$ cat src/rtl/demux_rx.sv
// Channel-select receiver: synchronizes an asynchronous cs/wr/set_ch/ena bus and commits the channel address on the rising edge of wr.
// Optional macro DEMUX_RX_ONEHOT_EN enables the registered 32-bit one-hot channel decoder on ch_onehot.
module demux_rx #(
    parameter int SYNC_STAGES = 2
) (
    input  logic        clk,
    input  logic        rst,
    input  logic        ena,
    input  logic        wr,
    input  logic        cs,
    input  logic [4:0]  set_ch,
    output logic [4:0]  ch,
    output logic        ch_valid,
    output logic        sw_on,
    output logic [31:0] ch_onehot,
    output logic        wr_strobe,
    output logic        err_pulse,
    output logic [7:0]  wr_count
);

    // state | meaning
    // IDLE  | bus deselected, waiting for cs
    // SEL   | cs asserted, waiting for wr to fall
    // WRITE | wr low, capturing the address until wr rises (commit) or cs drops (abort)
    typedef enum logic [1:0] {
        IDLE  = 2'd0,
        SEL   = 2'd1,
        WRITE = 2'd2
    } state_t;

    state_t state_q, state_d;

    logic [SYNC_STAGES-1:0] ena_sync_q;
    logic [SYNC_STAGES-1:0] wr_sync_q;
    logic [SYNC_STAGES-1:0] cs_sync_q;
    logic [4:0]             ch_sync_q [SYNC_STAGES];

    logic       ena_s, wr_s, cs_s;
    logic [4:0] ch_s;
    logic       wr_prev_q;

    logic [4:0] addr_hold_q, addr_hold_d;
    logic [4:0] ch_q, ch_d;
    logic       ch_valid_q, ch_valid_d;
    logic       sw_on_q, sw_on_d;
    logic       wr_strobe_q, wr_strobe_d;
    logic       err_pulse_q, err_pulse_d;
    logic [7:0] wr_count_q, wr_count_d;

    logic commit, abort, stray;

    // Synchronizers preset to the idle bus levels so a held-low input is seen as a fresh edge after reset.
    always_ff @(posedge clk) begin
        if (rst) begin
            ena_sync_q <= '0;
            wr_sync_q  <= '1;
            cs_sync_q  <= '1;
            for (int i = 0; i < SYNC_STAGES; i++) begin
                ch_sync_q[i] <= '0;
            end
            wr_prev_q  <= 1'b1;
        end else begin
            ena_sync_q   <= {ena_sync_q[SYNC_STAGES-2:0], ena};
            wr_sync_q    <= {wr_sync_q[SYNC_STAGES-2:0], wr};
            cs_sync_q    <= {cs_sync_q[SYNC_STAGES-2:0], cs};
            ch_sync_q[0] <= set_ch;
            for (int i = 1; i < SYNC_STAGES; i++) begin
                ch_sync_q[i] <= ch_sync_q[i-1];
            end
            wr_prev_q    <= wr_s;
        end
    end

    assign ena_s = ena_sync_q[SYNC_STAGES-1];
    assign wr_s  = wr_sync_q[SYNC_STAGES-1];
    assign cs_s  = cs_sync_q[SYNC_STAGES-1];
    assign ch_s  = ch_sync_q[SYNC_STAGES-1];

    always_ff @(posedge clk) begin
        if (rst) begin
            state_q <= IDLE;
        end else begin
            state_q <= state_d;
        end
    end

    always_comb begin
        state_d = state_q;
        case (state_q)
            IDLE: begin
                if (!cs_s) begin
                    state_d = wr_s ? SEL : WRITE;
                end
            end
            SEL: begin
                if (!wr_s) begin
                    state_d = WRITE;
                end else if (cs_s) begin
                    state_d = IDLE;
                end
            end
            WRITE: begin
                if (wr_s) begin
                    state_d = cs_s ? IDLE : SEL;
                end else if (cs_s) begin
                    state_d = IDLE;
                end
            end
            default: state_d = IDLE;
        endcase
    end

    always_comb begin
        commit = (state_q == WRITE) && wr_s;
        abort  = (state_q == WRITE) && !wr_s && cs_s;
        stray  = (state_q == IDLE) && cs_s && wr_prev_q && !wr_s;

        // Also capture on entry so a single-cycle wr low still commits the address it carried.
        addr_hold_d = ((state_q == WRITE) || (state_d == WRITE)) ? ch_s : addr_hold_q;
        ch_d        = commit ? addr_hold_q : ch_q;
        ch_valid_d  = ch_valid_q | commit;
        wr_count_d  = wr_count_q + {7'd0, commit};
        sw_on_d     = ch_valid_d & ena_s;
        wr_strobe_d = commit;
        err_pulse_d = abort | stray;
    end

    always_ff @(posedge clk) begin
        if (rst) begin
            addr_hold_q <= '0;
            ch_q        <= '0;
            ch_valid_q  <= 1'b0;
            sw_on_q     <= 1'b0;
            wr_strobe_q <= 1'b0;
            err_pulse_q <= 1'b0;
            wr_count_q  <= '0;
        end else begin
            addr_hold_q <= addr_hold_d;
            ch_q        <= ch_d;
            ch_valid_q  <= ch_valid_d;
            sw_on_q     <= sw_on_d;
            wr_strobe_q <= wr_strobe_d;
            err_pulse_q <= err_pulse_d;
            wr_count_q  <= wr_count_d;
        end
    end

`ifdef DEMUX_RX_ONEHOT_EN
    logic [31:0] onehot_q, onehot_d;

    always_comb begin
        onehot_d = sw_on_d ? (32'd1 << ch_d) : 32'd0;
    end

    always_ff @(posedge clk) begin
        if (rst) begin
            onehot_q <= '0;
        end else begin
            onehot_q <= onehot_d;
        end
    end

    assign ch_onehot = onehot_q;
`else
    assign ch_onehot = 32'd0;
`endif

    assign ch        = ch_q;
    assign ch_valid  = ch_valid_q;
    assign sw_on     = sw_on_q;
    assign wr_strobe = wr_strobe_q;
    assign err_pulse = err_pulse_q;
    assign wr_count  = wr_count_q;

    a_strobe_err_excl: assert property (@(posedge clk) disable iff (rst) !(wr_strobe && err_pulse));

endmodule

$ cat config.mk
export PLATFORM = ihp-sg13g2
export DESIGN_NAME = demux_rx
export DESIGN_NICKNAME = d
export VERILOG_FILES = /design/src/rtl/demux_rx.sv
export SDC_FILE = /design/constraint.sdc
export NUM_CORES = 1
export LEC_CHECK = 0
export BUFFER_PORTS_ARGS = -buffer_cell sg13g2_buf_2
export CORE_MARGIN = 20
export CORE_UTILIZATION = 45
export CTS_BUF_LIST = sg13g2_buf_16
export CTS_CLUSTER_DIAMETER = 50
export DETAILED_ROUTE_END_ITERATION = 16
export PLACE_DENSITY = 0.76
export SETUP_SLACK_MARGIN = 0.2
export SLEW_MARGIN = 10
export SYNTH_ARGS = -nofsm -noshare
export SYNTH_HDL_FRONTEND = slang
export SYNTH_SLANG_ARGS = --single-unit
$ cat constraint.sdc
create_clock -name clk -period 0.8 [get_ports clk]
set_clock_uncertainty 0.05 [all_clocks]
set_input_delay 0.08 -clock clk [delete_from_list [all_inputs] [get_ports clk]]
set_output_delay 0.08 -clock clk [all_outputs]
set_load 0.005 [all_outputs]
==> out/results.ini, run 1 <==
[pwr]
p_total_w=0.005303
p_leak_nw=156.6
powerDensity_nw_per_um2=1095
peakVddDrop_v=0.007046

[timing]
hold_viol=0
hold_slack_ns=0.01970
fin_crit_ns=0.9764
timing.final.crit_share=1.220
tightest_slew_ns=0.1632
final_max_slew_viol_count=0
setup_viol=23
max_freq_ghz=1.024
worst_slack_ns=-0.1764
rsz0062_at_grt=yes
drv_fanout=0
max_slew_margin=0.9349

[finish]
final_cells=294
nets=299
drive_above_1_share=0.3061
fillers=261
antenna_cells=0
area_delta_synth_final_pct=53.04
final_core_util=0.7304

[yosys]
yosys.area.top_type=dfrbpq_1
yosys.area_share.simple=0.1766
ys_top_cells_by_count=41 x dfrbpq_1, 36 x buf_1, 17 x nand2_1
synth_compound_area_frac=0.03612
yosysSeqAreaShare=0.6347
synth_warnings=1
netlist_instances=176
muxShareOfSynthArea=0.005734
synth_area_um2=3164
synth_flop_cell=dfrbpq_1
synth_top_area_frac=0.6347
synth_xor_area_frac=0.03670
synth_cell_type_count=21
yosysMostFrequentCell=dfrbpq_1
syn_area_per_cell_um2=17.98
synth_comb_area_leader=simple AND/OR/NAND/NOR gates
ys_ff_latch=41
synth_area_leaders=dfrbpq_1 63%, buf_1 8.3%, nand2_1 3.9%

[setup_path]
r2r.worst_path.cells=6
arrival_ns=0.96
crit_type=reg -> reg
cp_max_fo=7
required_ns=0.78
cp-end-kind=flip-flop
start_kind=flip-flop

[global_routing]
grtUsageTotal=0.05243
grt_max_degree=9
grt_overflow=0
grt_pass1_wl_mm=8.704
antenna_found_initial=0
grt_pass1_vias=1317

[floorplanning]
fp.dieW_um=123.9
rows=21
initial_core_util=0.4773
die_area_um2=15340
die_h_um=123.9
core_um2=6630
num_tap_cells=0
ioPinCount=59

[status]
violations=negative setup slack
status=finished with violations

[hold_path]
holdPathStages=2
hp-class=in -> reg

[clock_tree]
numClockSinks=41
clk_pin_slew_ns=0.02
postCtsHoldBufs=0
clk_latency_ns=0.16
clk_path_buf_depth=2
cts_tree=built
cts_buffers=9
cts_max_level=3
cts-root-buf=buf_16

[drt]
first_iter_violations=48
drtPass1Iterations=4
wl_per_cell_um=21.95
routed_via_density=4.391
ant_nets=0
vias=1291
drc=0
totalWireLength_mm=6.453

[placed_design]
gp_congestion=0.5384
post-place-ws_ns=-0.1295
post-dp-hpwl_mm=3.898
dp.cells=260
portBuffers=26

[job]
drv_cap=0

## where the power goes
part | internal, W | total [W] | switching (W)
registers | 0.00280 | 0.00281 | 0.00000848
logic | 0.0000631 | 0.000157 | 0.0000937
clock network | 0.00166 | 0.00234 | 0.000677
total | 0.00452 | 0.00530 | 0.000780
## routing by layer
layer,part of all wire,vias up,track usage,wire length [um]
Metal5,0,-,0,0
Metal4,0.026,0,0,169
Metal3,0.39,30,0.07562,2530
Metal2,0.58,546,0.1429,3753
Metal1,-,715,-,-
## stage by stage
| stage | setup TNS (ns) | area, um2 |
|---|---|---|
| after floorplan | -0.2623 | 3716 |
| after global placement | -0.6574 | 3903 |
| after detailed placement | -1.155 | 3903 |
| after CTS | -1.059 | 4516 |
| after global routing | -3.395 | 4843 |
| final | -2.533 | 4843 |
## critical path, cell delays in order, from the launching register on
cell	delay (ns)
dfrbpq_2	0.19
nand3b_1	0.16
buf_4	0.14
buf_1	0.08
nor3_2	0.08
xnor2_1	0.08
nor2_1	0.07
## final timing paths
kind | startpoint | to | slack, ns
worst max-delay path | state_q[0]$_SDFF_PP0_ | wr_count[2]$_SDFF_PP0_ | -0.18
worst min-delay path | set_ch[2] | ch_sync_q[0][2]$_SDFF_PP0_ | 0.02
worst min register to register | ena_sync_q[0]$_SDFF_PP0_ | ena_sync_q[1]$_SDFF_PP0_ | 0.20
worst max register to register | state_q[0]$_SDFF_PP0_ | wr_count[2]$_SDFF_PP0_ | -0.18
## sequential cells by signal (all words and copies together) (netlist names)
signal / cells
wr_strobe: 1
addr_hold_q: 5
wr_count: 8
cs_sync_q: 2
ch: 5
err_pulse: 1
ena_sync_q: 2
sw_on: 1
wr_sync_q: 2
ch_valid: 1
wr_prev_q: 1
state_q: 2
ch_sync_q: 10
## cell families after synthesis
family / after synthesis
XOR/XNOR: 8
multiplexers: 1
flip-flops: 41
other: 2
buffers and inverters: 46
AND/OR/NAND/NOR: 66
AO/OA/AOI/OAI: 12
## placed cells by master (no fill, tap or decap)
cell,Yosys,routed
buf_16,0,11
nand2_2,0,8
and2_2,0,1
nand2b_1,5,5
buf_2,0,29
inv_1,8,14
dfrbpq_2,0,9
buf_1,36,23
nor2_2,0,2
and3_2,0,1
nor3_1,4,1
nor2_1,13,11
a21oi_1,11,7
mux2_1,1,1
and2_1,2,1
dfrbpq_1,41,32
a21oi_2,1,5
nand3_1,1,1
tielo,1,32
nor3_2,0,3
nor4_2,0,4
or2_1,5,5
buf_4,2,2
buf_8,0,13
nand2_1,17,9
nand3b_1,1,1
xnor2_1,8,8
nor2b_1,13,12
inv_4,0,1
nor2b_2,0,1
tiehi,1,41
## area by class of cell
class                      instances  area (um2)  share of cell area
tie                               73       529.8              0.1094
clock inverter                     7       38.10            0.007868
sequential                        41        2025              0.4181
timing repair buffer              69       856.4              0.1768
clock buffer                       9       408.2             0.08430
multi-input combinational         87       936.2              0.1933
inverter                           8       48.99             0.01012
## repair_timing
action / 4_1_cts / 5_1_grt
setup endpoints to repair: 31 / 31
resized for setup: 23 / 30
pin swaps: 10 / 24
setup buffers: 5 / 13
(Power assumes the default switching activity.)
==> run 2, diff against run 1 <==
--- a/config.mk
+++ b/config.mk
@@ -5,13 +5,14 @@
 export SDC_FILE = /design/constraint.sdc
 export NUM_CORES = 1
 export LEC_CHECK = 0
-export BUFFER_PORTS_ARGS = -buffer_cell sg13g2_buf_2
+export CORE_ASPECT_RATIO = 0.75
 export CORE_MARGIN = 20
 export CORE_UTILIZATION = 45
 export CTS_BUF_LIST = sg13g2_buf_16
 export CTS_CLUSTER_DIAMETER = 50
 export DETAILED_ROUTE_END_ITERATION = 16
-export PLACE_DENSITY = 0.76
+export DONT_BUFFER_PORTS = 1
+export PLACE_DENSITY = 0.65
 export SETUP_SLACK_MARGIN = 0.2
 export SLEW_MARGIN = 10
 export SYNTH_ARGS = -nofsm -noshare
==> run 2 against run 1 <==
Net effect: first-iteration DRC count shrank 25%; combinational power shrank 21%; register-to-register slack gained 0.02 ns; global-route usage decreased by 0.49 points; worst hold slack lost 0.094 ns; largest power group unchanged; largest cell class unchanged; sequential cell count unchanged; routed wire length down 18%; utilization decreased by 4.0 points; sequential power is essentially flat; critical path type unchanged; the flow finishes with violations (negative hold slack, negative setup slack).
==> out/results.ini, run 2 (same netlist as run 1, synthesis figures left out) <==
[timing]
worst_slack_ns=-0.1551
setup_viol=22
fin_crit_ns=0.9551
drv_fanout=0
timing.final.crit_share=1.194
max_freq_ghz=1.047
final_max_slew_viol_count=0
hold_slack_ns=-0.07459
hold_viol=32
tightest_slew_ns=0.1360
max_slew_margin=0.9458
rsz0062_at_grt=yes

[global_routing]
grt_max_degree=39
grt_overflow=0
grt_pass1_vias=1224
grtUsageTotal=0.04755
grt_pass1_wl_mm=7.984
antenna_found_initial=0

[pwr]
p_total_w=0.005242
powerDensity_nw_per_um2=1157
peakVddDrop_v=0.01213
p_leak_nw=160.8

[placed_design]
dpl_cell_area_um2=3605
portBuffers=0
post-dp-hpwl_mm=3.586
gp_congestion=0.5552

[drt]
highest_layer=Metal4
totalWireLength_mm=5.284
first_iter_violations=36
metal2_length_mm=2.879
ant_nets=0
drc=0
wl_metal3_mm=2.385
wl_per_cell_um=20.09
vias=1130
drtPass1Iterations=4
routed_via_density=4.297
wl_metal4_um=18

[hold_path]
holdPathStages=1
hp-class=in -> reg

[job]
drv_cap=0

[clock_tree]
cts-root-buf=buf_16
cts_max_level=3
clk_pin_slew_ns=0.02
clk_path_buf_depth=2
cts_buffers=9
numClockSinks=41
cts_tree=built
clk_latency_ns=0.16
postCtsHoldBufs=8

[setup_path]
regToRegSetupSlack_ns=-0.16
cp-startpoint=wr_sync_q[1]$_SDFF_PP1_
required_ns=0.79
cp-end-kind=flip-flop
r2r_end=addr_hold_q[4]$_SDFFE_PP0P_
worst_r2r_startpoint=wr_sync_q[1]$_SDFF_PP1_
start_kind=flip-flop
cp-endpoint=addr_hold_q[4]$_SDFFE_PP0P_
cp_max_fo=5
arrival_ns=0.94
crit_type=reg -> reg
r2r.worst_path.cells=6

[finish]
nets=268
largest-register=ch_sync_q
mostFrequentLayoutCell=tiehi
largest_reg_flops=10
area_delta_synth_final_pct=43.23
drive_above_1_share=0.2395
layout_common_cells=41 x tiehi, 33 x dfrbpq_1, 32 x tielo
antenna_cells=0
finish.instance_area_um2=4532

[status]
status=finished with violations
violations=negative hold slack, negative setup slack

[floorplanning]
core_um2=6565
die_area_um2=15410
die_h_um=112.6
initial_core_util=0.4820
rows=18
fp.dieW_um=136.8
ioPinCount=59
num_tap_cells=0

-- run 2: cell count changes in the layout (fill, tap and decap cells not counted), moves of 4 or more --
cell,previous run,this run
a21oi_1,7,3
a21oi_2,5,9
buf_1,23,14
buf_2,29,8
buf_8,13,4
dlygate4sd3_1,0,8
-- run 2: cell type report --
type                    count  area (um2)
fillers                   294        2032
clock buffers               9       408.2
clock inverters             7       38.10
inverters                   8       45.36
flip-flops and latches     41        2023
tie cells                  73       529.8
multi-input cells          87       968.9
repair buffers             38       518.9
-- run 2: how the worst min path moves through the flow --
stage	startpoint	endpoint	slack [ns]
3_3_place_gp	rst	addr_hold_q[2]$_SDFFE_PP0P_	0.10
3_5_place_dp	rst	addr_hold_q[2]$_SDFFE_PP0P_	0.10
2_1_floorplan	set_ch[0]	ch_sync_q[0][0]$_SDFF_PP0_	0.12
6_report	rst	ch[2]$_SDFFE_PP0P_	-0.07
5_1_grt	rst	addr_hold_q[4]$_SDFFE_PP0P_	-0.06
4_1_cts	rst	ch[2]$_SDFFE_PP0P_	-0.07
-- run 2: metrics by stage --
step                TNS, ns  instances  hold WS (ns)    util  setup slack (ns)
CTS                  -1.320        260      -0.06856  0.6564           -0.1032
floorplan           -0.2623        247        0.1201       -          -0.04577
global placement    -0.6739        230        0.1009  0.5492          -0.08072
global route         -2.921        263      -0.05828  0.6904           -0.1949
detailed placement   -1.057        230        0.1027  0.5492           -0.1161
finish               -2.013        263      -0.07459  0.6904           -0.1551
-- run 2: critical path: stages, from the launching register on --
cell and delay [ns]:
dfrbpq_1 0.17, buf_2 0.09, mux2_1 0.13, a21oi_2 0.12, buf_2 0.13, nand2b_2 0.10
a21oi_2 0.05
-- run 2: per-layer routing --
layer,vias up,track usage
Metal1,652,-
Metal2,474,0.1149
Metal3,4,0.08021
Metal4,0,0
Metal5,-,0
-- run 2: repair_timing --
action	4_1_cts	5_1_grt
resized for setup	18	28
setup buffers	6	3
hold endpoints to repair	38	27
pin swaps	9	10
endpoints found under the setup margin	27	27
-- run 2: where the power goes --
group / switching, W / total, W / internal (W)
registers: 0.00000760 / 0.00281 / 0.00280
clock network: 0.000650 / 0.00231 / 0.00166
logic: 0.0000668 / 0.000124 / 0.0000574
==> run 3, diff against run 2 <==
--- a/config.mk
+++ b/config.mk
@@ -5,14 +5,14 @@
 export SDC_FILE = /design/constraint.sdc
 export NUM_CORES = 1
 export LEC_CHECK = 0
+export BUFFER_PORTS_ARGS = -buffer_cell sg13g2_buf_2
 export CORE_ASPECT_RATIO = 0.75
 export CORE_MARGIN = 20
 export CORE_UTILIZATION = 45
 export CTS_BUF_LIST = sg13g2_buf_16
 export CTS_CLUSTER_DIAMETER = 50
 export DETAILED_ROUTE_END_ITERATION = 16
-export DONT_BUFFER_PORTS = 1
-export PLACE_DENSITY = 0.65
+export PLACE_DENSITY = 0.76
 export SETUP_SLACK_MARGIN = 0.2
 export SLEW_MARGIN = 10
 export SYNTH_ARGS = -nofsm -noshare
==> run 3 against run 2 <==
Net effect: final area increased by 0.36%; maximum frequency is 4.9% higher; worst hold slack improved by 0.096 ns; the flow finishes with violations (negative setup slack); count of clock-buffer cells in the layout unchanged; sequential share of layout area shrank 0.081 points; via count increased by 4.1%; utilization grew 0.25 points; setup slack improved by 0.045 ns; register-to-register slack better by 0.05 ns.
==> out/results.ini, run 3 (same netlist as run 1, synthesis figures left out) <==
[setup_path]
crit_type=reg -> reg
cp_max_fo=7
arrival_ns=0.90
required_ns=0.79
cpPeakStageDelay_ns=0.18
crit_chain=nand3b_1 -> buf_4 -> buf_1 -> nor3_2 -> xnor2_1 -> nor2_1
start_kind=flip-flop
cp-end-kind=flip-flop
cp_slowest_cell=dfrbpq_2

[drt]
wl_metal4_um=5
drc=0
routed_via_density=4.083
first_iter_violations=28
metal2_length_mm=2.992
ant_nets=0
wl_per_cell_um=18.01
drtPass1Iterations=4
wl_metal3_mm=2.190
totalWireLength_mm=5.188
vias=1176

[job]
drv_cap=0

[floorplanning]
num_tap_cells=0
rows=18
die_h_um=112.6
fp.dieW_um=136.8
core_um2=6565
die_area_um2=15410
initial_core_util=0.4820
ioPinCount=59

[timing]
hold_slack_ns=0.02125
final_max_slew_viol_count=0
tightest_slew_ns=0.1574
setup_viol=18
max_slew_margin=0.9372
fin_crit_ns=0.9101
drv_fanout=0
hold_viol=0
worst_slack_ns=-0.1101
timing.final.crit_share=1.138
max_freq_ghz=1.099
finalSetupTns_ns=-1.227
rsz0062_at_grt=yes

[pwr]
pwr-share-seq=0.534
switchingPower_w=0.0007491
powerDensity_nw_per_um2=1157
clkPwrFrac=0.440
p_total_w=0.005264
power.internal_w=0.004515
sw_frac_of_total=0.1423
combPwrFrac=0.026
peakVddDrop_v=0.008922
p_leak_nw=154.7

[global_routing]
grt_pass1_vias=1277
antenna_found_initial=0
grt_pass1_wl_mm=8.013
grt_max_degree=9
grt_overflow=0
grtUsageTotal=0.05051

[finish]
largest_reg_flops=10
nets=293
mostFrequentLayoutCell=tiehi
largest-register=ch_sync_q
fillers=312
area_delta_synth_final_pct=43.75
antenna_cells=0
drive_above_1_share=0.2743
layout_common_cells=41 x tiehi, 36 x buf_2, 32 x tielo
finish.instance_area_um2=4549

[clock_tree]
clk_path_buf_depth=2
numClockSinks=41
cts_max_level=3
clk_latency_ns=0.16
cts-root-buf=buf_16
clk_pin_slew_ns=0.02
cts_tree=built
cts_buffers=9

[hold_path]
hp-class=in -> reg

[status]
status=finished with violations
violations=negative setup slack

[placed_design]
gp_congestion=0.5378
dpl_cell_area_um2=3908
post-dp-hpwl_mm=3.796
portBuffers=26
post-place-ws_ns=-0.1106

[run 3: routing by layer]
metal,GRT usage,share of wire,up-vias
Metal3,0.08111,0.42,2
Metal5,0,0,-
Metal4,0,0.00096,0
Metal2,0.1278,0.58,475
Metal1,-,-,699
[run 3: final cells by class]
type / instances / area (um2) / share of cell area
clock buffers: 9 / 408.2 / 0.08975
flip-flops and latches: 41 / 2027 / 0.4456
multi-input cells: 87 / 916.3 / 0.2014
tie cells: 73 / 529.8 / 0.1165
clock inverters: 7 / 38.10 / 0.008377
inverters: 8 / 43.55 / 0.009573
repair buffers: 63 / 586.1 / 0.1288
[run 3: timing repair]
item / 4_1_cts / 5_1_grt
endpoints found under the hold margin: 0 / 1
gates resized for setup: 13 / 15
hold buffers: 0 / 1
pin swaps: 10 / 9
setup buffers: 5 / 5
setup endpoints to repair: 30 / 33
[run 3: path summary, 6_finish.rpt]
| path | endpoint | slack [ns] | cells past startpoint | start |
|---|---|---|---|---|
| setup / recovery | wr_count[2]$_SDFF_PP0_ | -0.11 | 6 | state_q[0]$_SDFF_PP0_ |
| hold reg to reg | sw_on$_SDFF_PP0_ | 0.20 | 1 | ena_sync_q[1]$_SDFF_PP0_ |
| setup reg to reg | wr_count[2]$_SDFF_PP0_ | -0.11 | 6 | state_q[0]$_SDFF_PP0_ |
| hold / removal | ena_sync_q[0]$_SDFF_PP0_ | 0.02 | 2 | ena |
[run 3: metrics by stage]
step,util,instances
detailed placement,0.5954,261
global placement,0.5954,261
finish,0.6929,288
global route,0.6929,288
floorplan,-,247
CTS,0.6774,282
[run 3: power groups by stage]
stage               Sequential, W  Clock (W)  Combinational, W
floorplan                 0.00283          0          0.000106
global placement          0.00283          0          0.000114
detailed placement        0.00283          0          0.000114
CTS                       0.00281    0.00235          0.000118
global route              0.00281    0.00244          0.000160
finish                    0.00281    0.00232          0.000137
[run 3: critical path, delay by kind of cell, from the launching register on]
kind / cells / cell delay [ns]
buffers and inverters: 2 / 0.21
and+or+nand+nor: 3 / 0.25
DFF: 1 / 0.18
xor gates and xnor gates: 1 / 0.10
